## src/rtl/uninasoc_pkg.sv

```systemverilog
// Shared interrupt indices and gateway types for the PLIC path.
package uninasoc_pkg;

    localparam int unsigned PBUS_GPIOIN_INTERRUPT = 0;
    localparam int unsigned PBUS_TIM0_INTERRUPT   = 1;
    localparam int unsigned PBUS_TIM1_INTERRUPT   = 2;
    localparam int unsigned PBUS_UART_INTERRUPT   = 3;

    localparam int unsigned PLIC_NUM_LINES        = 32;
    localparam int unsigned PLIC_GPIOIN_INTERRUPT = 1;
    localparam int unsigned PLIC_TIM0_INTERRUPT   = 2;
    localparam int unsigned PLIC_TIM1_INTERRUPT   = 3;
    localparam int unsigned PLIC_UART_INTERRUPT   = 4;
    localparam int unsigned PLIC_HLS_INTERRUPT    = 5;
    localparam int unsigned PLIC_CDMA_INTERRUPT   = 6;

    // CDMA signals completion with short pulses, so its line is edge-triggered.
    localparam logic [31:0] PLIC_IRQ_EDGE_MASK = 32'h0000_0040;

    typedef enum logic [1:0] {
        GW_IDLE,
        GW_PENDING,
        GW_IN_SERVICE
    } irq_gw_state_t;

endpackage

```

## src/rtl/uninasoc_plic_irq_gateway_if.sv

```systemverilog
// PLIC claim/complete command bundle seen by every gateway line.
interface uninasoc_plic_irq_gateway_if #(
    parameter int unsigned ID_W = 5
);
    logic            claim_valid;
    logic [ID_W-1:0] claim_id;
    logic            complete_valid;
    logic [ID_W-1:0] complete_id;

    modport master (output claim_valid, claim_id, complete_valid, complete_id);
    modport slave  (input  claim_valid, claim_id, complete_valid, complete_id);
endinterface

```

## src/rtl/uninasoc_irq_gateway_line.sv

```systemverilog
// One PLIC line: request FSM, saturating pending-edge counter and sticky overflow flag.
module uninasoc_irq_gateway_line
    import uninasoc_pkg::*;
#(
    parameter int unsigned LINE_ID    = 1,
    parameter int unsigned ID_W       = 5,
    parameter bit          EDGE_MODE  = 1'b0,
    parameter int unsigned EDGE_CNT_W = 4
) (
    input  logic                        i_clk,
    input  logic                        i_rst,
    input  logic                        i_level,
    input  logic                        i_edge,
    uninasoc_plic_irq_gateway_if.slave  cmd_if,
    output logic                        o_irq,
    output logic                        o_in_service,
    output logic                        o_overflow
);

    irq_gw_state_t         r_state;
    logic [EDGE_CNT_W-1:0] r_cnt;
    logic                  r_irq;
    logic                  r_in_service;
    logic                  r_overflow;

    logic w_claim_hit;
    logic w_complete_hit;
    logic w_req;
    logic w_inc;
    logic w_dec;

    // Commands only act when they match the current state; anything else is ignored.
    assign w_claim_hit    = cmd_if.claim_valid && (cmd_if.claim_id == ID_W'(LINE_ID))
                            && (r_state == GW_PENDING);
    assign w_complete_hit = cmd_if.complete_valid && (cmd_if.complete_id == ID_W'(LINE_ID))
                            && (r_state == GW_IN_SERVICE);
    assign w_req = EDGE_MODE ? (r_cnt != '0) : i_level;
    assign w_inc = EDGE_MODE && i_edge;
    assign w_dec = EDGE_MODE && w_claim_hit;

    always_ff @(posedge i_clk) begin
        if (i_rst) begin
            r_state      <= GW_IDLE;
            r_cnt        <= '0;
            r_irq        <= 1'b0;
            r_in_service <= 1'b0;
            r_overflow   <= 1'b0;
        end else begin
            unique case (r_state)
                GW_IDLE: begin
                    if (w_req) begin
                        r_state <= GW_PENDING;
                        r_irq   <= 1'b1;
                    end
                end
                GW_PENDING: begin
                    if (w_claim_hit) begin
                        r_state      <= GW_IN_SERVICE;
                        r_irq        <= 1'b0;
                        r_in_service <= 1'b1;
                    end
                end
                GW_IN_SERVICE: begin
                    if (w_complete_hit) begin
                        r_state      <= GW_IDLE;
                        r_in_service <= 1'b0;
                    end
                end
                default: begin
                    r_state      <= GW_IDLE;
                    r_irq        <= 1'b0;
                    r_in_service <= 1'b0;
                end
            endcase

            // A new edge and a claim in the same cycle cancel out.
            if (w_inc && !w_dec) begin
                if (r_cnt == '1) begin
                    r_overflow <= 1'b1;
                end else begin
                    r_cnt <= r_cnt + 1'b1;
                end
            end else if (w_dec && !w_inc) begin
                r_cnt <= r_cnt - 1'b1;
            end
        end
    end

    assign o_irq        = r_irq;
    assign o_in_service = r_in_service;
    assign o_overflow   = r_overflow;

endmodule

```

## src/rtl/uninasoc_plic_irq_gateway.sv

```systemverilog
// Maps interrupt sources onto PLIC lines, synchronises them and gates each through a per-line FSM.
module uninasoc_plic_irq_gateway
    import uninasoc_pkg::*;
#(
    parameter int unsigned          NUM_LINES   = PLIC_NUM_LINES,
    parameter int unsigned          SYNC_STAGES = 2,
    parameter logic [NUM_LINES-1:0] EDGE_MASK   = NUM_LINES'(PLIC_IRQ_EDGE_MASK),
    parameter int unsigned          EDGE_CNT_W  = 4
) (
    input  logic                         clock_i,
    input  logic                         reset_i,
    input  logic [3:0]                   pbus_irq_i,
    input  logic                         hls_irq_i,
    input  logic                         cdma_irq_i,
    input  logic                         claim_valid_i,
    input  logic [$clog2(NUM_LINES)-1:0] claim_id_i,
    input  logic                         complete_valid_i,
    input  logic [$clog2(NUM_LINES)-1:0] complete_id_i,
    output logic [NUM_LINES-1:0]         plic_irq_o,
    output logic [NUM_LINES-1:0]         in_service_o,
    output logic [NUM_LINES-1:0]         overflow_o
);

    localparam int unsigned ID_W = $clog2(NUM_LINES);

    logic [NUM_LINES-1:1] w_src;
    logic [NUM_LINES-1:1] w_s;
    logic [NUM_LINES-1:1] w_edge;
    logic [NUM_LINES-1:1] r_s_q;

    uninasoc_plic_irq_gateway_if #(.ID_W(ID_W)) u_cmd_if ();

    assign u_cmd_if.claim_valid    = claim_valid_i;
    assign u_cmd_if.claim_id       = claim_id_i;
    assign u_cmd_if.complete_valid = complete_valid_i;
    assign u_cmd_if.complete_id    = complete_id_i;

    always_comb begin
        w_src = '0;
        w_src[PLIC_GPIOIN_INTERRUPT] = pbus_irq_i[PBUS_GPIOIN_INTERRUPT];
        w_src[PLIC_TIM0_INTERRUPT]   = pbus_irq_i[PBUS_TIM0_INTERRUPT];
        w_src[PLIC_TIM1_INTERRUPT]   = pbus_irq_i[PBUS_TIM1_INTERRUPT];
        w_src[PLIC_UART_INTERRUPT]   = pbus_irq_i[PBUS_UART_INTERRUPT];
        w_src[PLIC_HLS_INTERRUPT]    = hls_irq_i;
        w_src[PLIC_CDMA_INTERRUPT]   = cdma_irq_i;
    end

    if (SYNC_STAGES == 0) begin : g_nosync
        assign w_s = w_src;
    end else begin : g_sync
        logic [NUM_LINES-1:1] r_sync [SYNC_STAGES];

        always_ff @(posedge clock_i) begin
            if (reset_i) begin
                for (int unsigned k = 0; k < SYNC_STAGES; k++) begin
                    r_sync[k] <= '0;
                end
            end else begin
                r_sync[0] <= w_src;
                for (int unsigned k = 1; k < SYNC_STAGES; k++) begin
                    r_sync[k] <= r_sync[k-1];
                end
            end
        end

        assign w_s = r_sync[SYNC_STAGES-1];
    end

    always_ff @(posedge clock_i) begin
        if (reset_i) begin
            r_s_q <= '0;
        end else begin
            r_s_q <= w_s;
        end
    end

    assign w_edge = w_s & ~r_s_q;

    // Line 0 is reserved by the PLIC and never requests.
    assign plic_irq_o[0]   = 1'b0;
    assign in_service_o[0] = 1'b0;
    assign overflow_o[0]   = 1'b0;

    for (genvar l = 1; l < NUM_LINES; l++) begin : g_line
        uninasoc_irq_gateway_line #(
            .LINE_ID    (l),
            .ID_W       (ID_W),
            .EDGE_MODE  (EDGE_MASK[l]),
            .EDGE_CNT_W (EDGE_CNT_W)
        ) u_line (
            .i_clk        (clock_i),
            .i_rst        (reset_i),
            .i_level      (w_s[l]),
            .i_edge       (w_edge[l]),
            .cmd_if       (u_cmd_if),
            .o_irq        (plic_irq_o[l]),
            .o_in_service (in_service_o[l]),
            .o_overflow   (overflow_o[l])
        );
    end

endmodule

```

## config.mk

```make
export PLATFORM = asap7
export DESIGN_NAME = uninasoc_plic_irq_gateway
export DESIGN_NICKNAME = d
export VERILOG_FILES = /design/src/rtl/uninasoc_pkg.sv /design/src/rtl/uninasoc_plic_irq_gateway_if.sv /design/src/rtl/uninasoc_irq_gateway_line.sv /design/src/rtl/uninasoc_plic_irq_gateway.sv
export SDC_FILE = /design/constraint.sdc
export NUM_CORES = 1
export LEC_CHECK = 0
export ABC_AREA = 1
export BUFFER_PORTS_ARGS = -buffer_cell BUFx2_ASAP7_75t_R
export CORE_MARGIN = 1.5
export CORE_UTILIZATION = 60
export CORNER = BC
export CTS_BUF_LIST = BUFx4_ASAP7_75t_R BUFx8_ASAP7_75t_R BUFx16f_ASAP7_75t_R
export DETAILED_ROUTE_END_ITERATION = 10
export HOLD_SLACK_MARGIN = 12.0
export PLACE_DENSITY = 0.86
export SLEW_MARGIN = 40
export SYNTH_ARGS = -nofsm -noshare
export SYNTH_HDL_FRONTEND = slang
export SYNTH_SLANG_ARGS = --single-unit
```

## constraint.sdc

```tcl
# times in ps, capacitances in fF
create_clock -name clock_i -period 580 [get_ports clock_i]
set_input_delay 87 -clock clock_i [delete_from_list [all_inputs] [get_ports clock_i]]
set_output_delay 87 -clock clock_i [all_outputs]
set_load 3 [all_outputs]
```

# ---- Yosys cells after proc, flatten, opt, wreduce, memory -nomap -nowiden
# Memory sizes are Yosys's and may differ from the RTL's.
# Cells that the tools add are included.
dict set report classes {
  n_addsub 2
  n_div 0
  n_shift 0
  n_eq_ne 219
  order_cmp 0
  n_reduce_logical 256
  n_mul 0
  mux 318
  bitwise_logic 66
}
# op count
set op_table {}
lappend op_table {{AND reduction 3 bit} 93}
lappend op_table {{two-way mux 2 bit} 93}
lappend op_table {{one-hot mux 1 bit (3 select lines)} 62}
lappend op_table {{one-hot mux 2 bit (3 select lines)} 31}
lappend op_table {{equality test 5 bit, second input constant} 32}
lappend op_table {{two-way mux 1 bit} 127}
lappend op_table {{logical AND 1 bit} 126}
lappend op_table {{!= test 2 x 1 -> 1 bit, second input constant} 63}
lappend op_table {{equality test 5 x 4 -> 1 bit, second input constant} 16}
lappend op_table {{equality test 2 x 1 -> 1 bit, second input constant} 31}
lappend op_table {{equality test 2 bit, second input constant} 31}
lappend op_table {{logical NOT 2 bit} 31}
lappend op_table {{two-way mux 31 bit} 2}
lappend op_table {{!= test 2 bit, second input constant} 31}
lappend op_table {{NOT 1 bit} 62}
lappend op_table {{equality test 5 x 3 -> 1 bit, second input constant} 8}
lappend op_table {{equality test 5 x 2 -> 1 bit, second input constant} 4}
lappend op_table {{two-way mux 4 bit} 3}
lappend op_table {{equality test 5 x 1 -> 1 bit, second input constant} 2}
lappend op_table {{AND 6 bit} 1}
lappend op_table {{NOT 6 bit} 1}
lappend op_table {{adder 4 x 1 -> 4 bit, second input constant} 1}
lappend op_table {{equality test 4 bit, second input constant} 1}
lappend op_table {{AND reduction 2 bit} 2}
lappend op_table {{5 further kinds} 7}
dict set report word_totals {
  latchBits 0
  rom_bits 0
  in_bits 20
  ramBits 62
  regBits 135
  out_inout_bits 96
  mem_count 1
}
# name words width read_ports rd_clocked_by_memory_dff write_ports line_no
set mem_list {}
lappend mem_list {g_sync.r_sync 2 31 2 0 2 uninasoc_plic_irq_gateway.sv:51} ;# logic [NUM_LINES-1:1] r_sync [SYNC_STAGES];

# ---- Logic depth before layout (Yosys ltp)
dict set report depth {
  ltp_word 7
  ltp_mapped 9
  ltp_nobuf 9
}

# ---- Modules after synthesis
# Synthesis repeated with hierarchy kept, for this count alone.
dict set report unflattened {
  hier_cells 1167
  hier_area_um2 134.880
}
# module area_per_inst_um2 cells_per_inst seq_area_each_um2 instances
set modules_own_cells {}
lappend modules_own_cells {{uninasoc_irq_gateway_line at g_line[11].u_line ...} 3.805 33 1.166 16}
lappend modules_own_cells {{uninasoc_irq_gateway_line at g_line[10].u_line ...} 3.893 35 1.166 11}
lappend modules_own_cells {{uninasoc_irq_gateway_line at g_line[6].u_line} 9.637 83 2.624 1}
lappend modules_own_cells {uninasoc_plic_irq_gateway 9.506 66 5.249 1}
lappend modules_own_cells {{uninasoc_irq_gateway_line at g_line[16].u_line ...} 3.791 34 1.166 2}
lappend modules_own_cells {{uninasoc_irq_gateway_line at g_line[2].u_line} 4.447 37 1.166 1}

# ---- Least setup slack after synthesis
# Ideal clock, no wire load.
dict set report synth_path {
  kind {in2reg}
  startpoint {input port claim_valid_i}
  endpoint {register g_line[6].u_line.r_cnt[2]}
  slack_ps 342.1
  required_ps 564.6
  setup_ps 15.4
  cell_stages 9
  arrival_time_ps 222.5
  path_cell_list {INVx2 -> NOR2x2 -> NAND2x2 -> OAI21x1 -> FAx1 -> XOR2x2 -> NAND2x2 -> AND2x4 -> NOR2x2}
}
dict set report synth_via {
  elab_chain_len 6
}
# item line_no
set synth_rtl {}
lappend synth_rtl {{start: declaration} uninasoc_plic_irq_gateway.sv:15} ;# input logic claim_valid_i,
lappend synth_rtl {{logical AND 1 bit (*)} uninasoc_irq_gateway_line.sv:33} ;# assign w_claim_hit = cmd_if.claim_valid && (cmd_if.claim_id == ID_W'(LINE_ID))
lappend synth_rtl {{logical AND 1 bit (*)} uninasoc_irq_gateway_line.sv:34} ;# && (r_state == GW_PENDING);
lappend synth_rtl {{logical NOT 1 bit} uninasoc_irq_gateway_line.sv:77} ;# if (w_inc && !w_dec) begin
lappend synth_rtl {{logical AND 1 bit} uninasoc_irq_gateway_line.sv:77}
lappend synth_rtl {{!= test 2 bit (no source line) or nonzero test 2 bit (tied branches)} --}
lappend synth_rtl {{AND reduction 2 bit (no source line)} --}
lappend synth_rtl {{end signal: assignment} uninasoc_irq_gateway_line.sv:81} ;# r_cnt <= r_cnt + 1'b1;
lappend synth_rtl {{end signal: assignment} uninasoc_irq_gateway_line.sv:84} ;# r_cnt <= r_cnt - 1'b1;
lappend synth_rtl {{end: declaration} uninasoc_irq_gateway_line.sv:21} ;# logic [EDGE_CNT_W-1:0] r_cnt;
# Mark *: on every way between the ends. The rest lies on a longest branch, timed or not.
# A chain may end at the register's enable or synchronous reset.

# ---- Worst setup path in the final report
dict set report layout_path {
  startpoint {register g_line[27].u_line.r_in_service}
  endpoint {output port in_service_o[27]}
}
# item line_no
set layout_rtl {}
lappend layout_rtl {{start: declaration} uninasoc_irq_gateway_line.sv:23} ;# logic r_in_service;
lappend layout_rtl {{start signal: assignment} uninasoc_irq_gateway_line.sv:46} ;# r_in_service <= 1'b0;
lappend layout_rtl {{start signal: assignment} uninasoc_irq_gateway_line.sv:60} ;# r_in_service <= 1'b1;
lappend layout_rtl {{start signal: assignment} uninasoc_irq_gateway_line.sv:66} ;# r_in_service <= 1'b0;
lappend layout_rtl {{end: declaration} uninasoc_plic_irq_gateway.sv:20} ;# output logic [NUM_LINES-1:0] in_service_o,
# No word-level cell between the ends.

==> Implementation_results.wiki <==
{| class="wikitable"
! Metric !! Value
|-
| Result of the run || finished, final reports clean
|-
| Starting density of the core || 62.22%
|-
| DRC marker count from the first detailed-route iteration || 101
|-
| Post-route cell area || between 90 and 100 um^2
|-
| Seq pwr share || a little under two fifths
|-
| Critical path class || reg2out
|-
| Sw Pwr || approximately 0.19 mW
|-
| Clock slew at reported path FFs || 10 ps
|-
| Pwr/cell area || just under 9000 nW/um^2
|-
| Total number of cells along the worst setup path || 2
|-
| Number of buffers inserted by post-CTS setup repair || 0
|-
| Slew at the pin closest to its max-slew limit || 181.5 ps
|-
| Internal power || approximately 0.65 mW
|-
| Gr usage total || ~8.9%
|-
| Proportion of synthesized flip-flops having asynchronous set or reset || 0%
|-
| Post-route fraction of the period consumed by the critical path || 43.23%
|-
| Number of routed nets with antenna violations || 0
|-
| Post-detailed-route wirelength per cell || about 1.9 um
|-
| Post-synth top flop || DFFHQNx1
|-
| Number of antenna diodes || 0
|-
| Leading area contributor after synthesis || DFFHQNx1
|-
| Count of non-filler cells in the finished layout || about 870
|-
| R2r startpoint || g_line[6].u_line.r_state[1]$_SDFFE_PP0P_
|-
| Number of detailed-routing iterations run before antenna repair || 4
|-
| Die area || around 220 um^2
|-
| Worst Path Required || slightly below 500 ps
|-
| Placed Instances || 835
|-
| Clock network fraction of design power || 55.1%
|-
| Max Transition Viols Final || 0
|-
| Area added between synthesis and finish || 10.45%
|-
| Cell at the root of the clock tree || BUFx4
|-
| Share of the synthesized area in the top cell type || between 30 and 40%
|-
| Overall power || 0.8363 mW
|-
| M4 routed wirelength || 166 um
|-
| Average cell area after synthesis || 0.1156 um^2
|-
| Maximum vdd drop || 4.089 mV
|-
| Synth unique cells || 31
|-
| Number of global-route vias before repair || 5431
|-
| Hold Buf Count CTS || 0
|-
| Worst max-slew margin expressed relative to the limit || between 40 and 50%
|-
| H-Tree Depth || 4
|-
| GR Overflow Total || 0
|-
| Clock tree skew after final layout || between 5 and 6 ps
|-
| Setup violation total in the final timing report || 0
|-
| Clock period minus final worst setup slack || ~250 ps
|-
| Hold/Removal Path Class || in2reg
|-
| Crit. Startpoint || g_line[27].u_line.o_in_service$_SDFFE_PP0P_
|-
| Highest-delay cell along the critical path || DFFHQNx1
|-
| TritonCTS buffer count || 17
|-
| Endpoint of the worst setup timing path || in_service_o[27]
|-
| R2r setup slk || roughly 360 ps
|-
| Floorplan core area || 138.6 um^2
|-
| Crit path DAT || roughly 160 ps
|-
| Crit path cell chain || INVx1 -> BUFx2
|-
| I/O pin count || 116
|-
| Post-synthesis instance area || 86.21 um^2
|-
| Layout net count || 791
|-
| Maximum number of buffers from clock root to sink || 2
|-
| Vertical extent of the die || 14.99 um
|-
| Unrepaired setup endpoints after global routing || false
|-
| Post-synthesis sequential area ratio || between 30% and 40%
|-
| Worst setup EP type || primary output
|-
| Wire length on M2 || roughly 610 um
|-
| Maximum fanout along the worst path || 4
|-
| Weighted congestion at the end of routability-driven global placement || 0.5671
|-
| TritonCTS clock tree || done
|-
| Hold violation count in the final report || 0
|-
| Largest net degree at the start of global routing || 64
|-
| Combinational share of power || 7.3%
|-
| Setup TNS || 0 ps
|-
| Max Cap Viol || 0
|-
| Top delay family on crit path || buffers and inverters
|-
| Final routed DRC violation total || 0
|-
| Post-Route WL || 1652 um
|-
| Die boundary width || between 10 and 15 um
|-
| Leading cell type in the layout, fill and taps excluded || INVx1
|-
| Reg-to-reg critical path endpoint || g_line[6].u_line.r_cnt[2]$_SDFFE_PP0P_
|-
| Crit start category || flip-flop
|-
| Util after Layout || 68.73%
|-
| Instance count of the mapped netlist || 746
|-
| Insertion delay of the later-clocked pin in the worst-skew pair || approximately 78 ps
|-
| Dominant cells by area after synthesis || DFFHQNx1 (40%), BUFx2 (9.4%), INVx1 (7.5%)
|-
| Bufs and invs on worst path || 2
|-
| First-pass GRT wire length || 2580 um
|-
| # clock sinks || about 120
|-
| Number of placement rows || 43
|-
| Fmax || 3.988 GHz
|-
| Resized Gates After CTS || 0
|-
| Port Buffer Count || 82
|-
| Vias per Instance || ~6.5
|-
| R2R cell count || 9
|-
| Routed wire length on M3 || 808 um
|-
| Placement Cell Area || approximately 88 um^2
|-
| Number of warnings issued by yosys || 1
|-
| Switching share of total power || approximately 22%
|-
| Number of vias after detailed routing || 5641
|-
| Slowest Stage Delay on Critical Path || approximately 43 ps
|-
| Fraction of layout cells with a size suffix above 1 || 28.33%
|-
| Number of synthesized register bits || 117
|-
| Most frequent cells in the layout || INVx1 (146), DFFHQNx1 (117), BUFx2 (82)
|-
| HPWL after detailed placement || between 1000 and 1500 um
|-
| Static leakage || 60.59 nW
|}
[final cells by class]
class	instances	area [um^2]
Multi-Input combinational cell	362	37.00
Tap cell	86	2.508
Clock inverter	4	0.2770
Fill cell	714	43.33
Sequential cell	117	34.12
Inverter	154	6.882
Tie cell	33	1.443
Timing Repair Buffer	85	6.648
Clock buffer	25	6.342
[per-stage QoR]
stage	hold WS, ps	setup WS (ps)
after CTS	18.13	328.2
after detailed placement	33.25	302.7
after global routing	17.52	323.5
after global placement	33.02	307.9
final	20.47	329.3
after floorplan	32.84	342.1
[layer usage]
metal  share of wire (%)  track usage, %
M7                     0               0
M3                    49           18.08
M2                    37           18.71
M6                     0               0
M5                   4.1           3.588
M4                    10           3.184
[kinds of logic (layout without fill, tap and decap cells)]
logic type	Yosys count	count (layout)	synth area share [%]
XOR/XNOR	2	2	0.3890
other	1	33	0.05074
flip-flops	117	117	39.57
buffers and inverters	266	268	17.45
adder cells (fa/ha/maj)	1	1	0.2368
AO/OA/AOI/OAI	139	139	18.06
AND/OR/NAND/NOR	220	220	24.23
[worst min path at each step]
stage | end | startpoint | slack [ps] | depth (start not counted)
2_1_floorplan | g_sync.r_sync[0][31]$_SDFF_PP0_ | g_sync.r_sync[0][0]$_SDFF_PP0_ | 33 | 1
4_1_cts | g_sync.r_sync[0][4]$_SDFF_PP0_ | hls_irq_i | 18 | 2
5_1_grt | g_sync.r_sync[0][4]$_SDFF_PP0_ | hls_irq_i | 18 | 2
6_report | g_sync.r_sync[0][4]$_SDFF_PP0_ | hls_irq_i | 20 | 2
3_3_place_gp | g_sync.r_sync[0][35]$_SDFF_PP0_ | g_sync.r_sync[0][4]$_SDFF_PP0_ | 33 | 1
3_5_place_dp | g_sync.r_sync[0][35]$_SDFF_PP0_ | g_sync.r_sync[0][4]$_SDFF_PP0_ | 33 | 1
[worst register-to-register path, delay by kind of cell, from the launching register on]
| family | cells | stage delay, ps |
|---|---|---|
| AOI/OAI and AO/OA | 1 | 24 |
| xor gates and xnor gates | 1 | 33 |
| adders and majority gates | 1 | 25 |
| buffers and inverters | 1 | 13 |
| DFF | 1 | 51 |
| and+or+nand+nor | 5 | 58 |
[power by group through the flow]
| stage | Clock, mW | Sequential [mW] | Combinational, mW |
|---|---|---|---|
| 3_5_place_dp | 0 | 0.323 | 0.0588 |
| 6_report | 0.461 | 0.315 | 0.0608 |
| 5_1_grt | 0.475 | 0.315 | 0.0634 |
| 4_1_cts | 0.463 | 0.315 | 0.0590 |
| 2_1_floorplan | 0 | 0.323 | 0.0556 |
| 3_3_place_gp | 0 | 0.323 | 0.0580 |
[flip-flops by register name (all words and copies together), names as in the netlist]
register	cells
g_line.u_line.o_in_service	19
r_s_q	1
g_line.u_line.r_state	49
g_line.u_line.o_overflow	1
g_line.u_line.o_irq	31
g_sync.r_sync	12
g_line.u_line.r_cnt	4
[synth_stat cells (2+ instances only)]
master / n
AO21x1: 35
NOR2x2: 10
BUFx2: 111
AOI221x1: 4
NOR3x1: 3
OR4x1: 5
NAND2x2: 5
NOR2x1: 46
AND2x2: 27
AOI211x1: 11
AND4x1: 12
INVx3: 2
OAI21x1: 14
AND3x1: 63
NAND2x1: 33
OA211x2: 12
OA21x2: 42
INVx1: 147
AOI21x1: 21
OR3x1: 10
NAND3x1: 3
INVx2: 5
DFFHQNx1: 117
(Power assumes the default switching activity.)
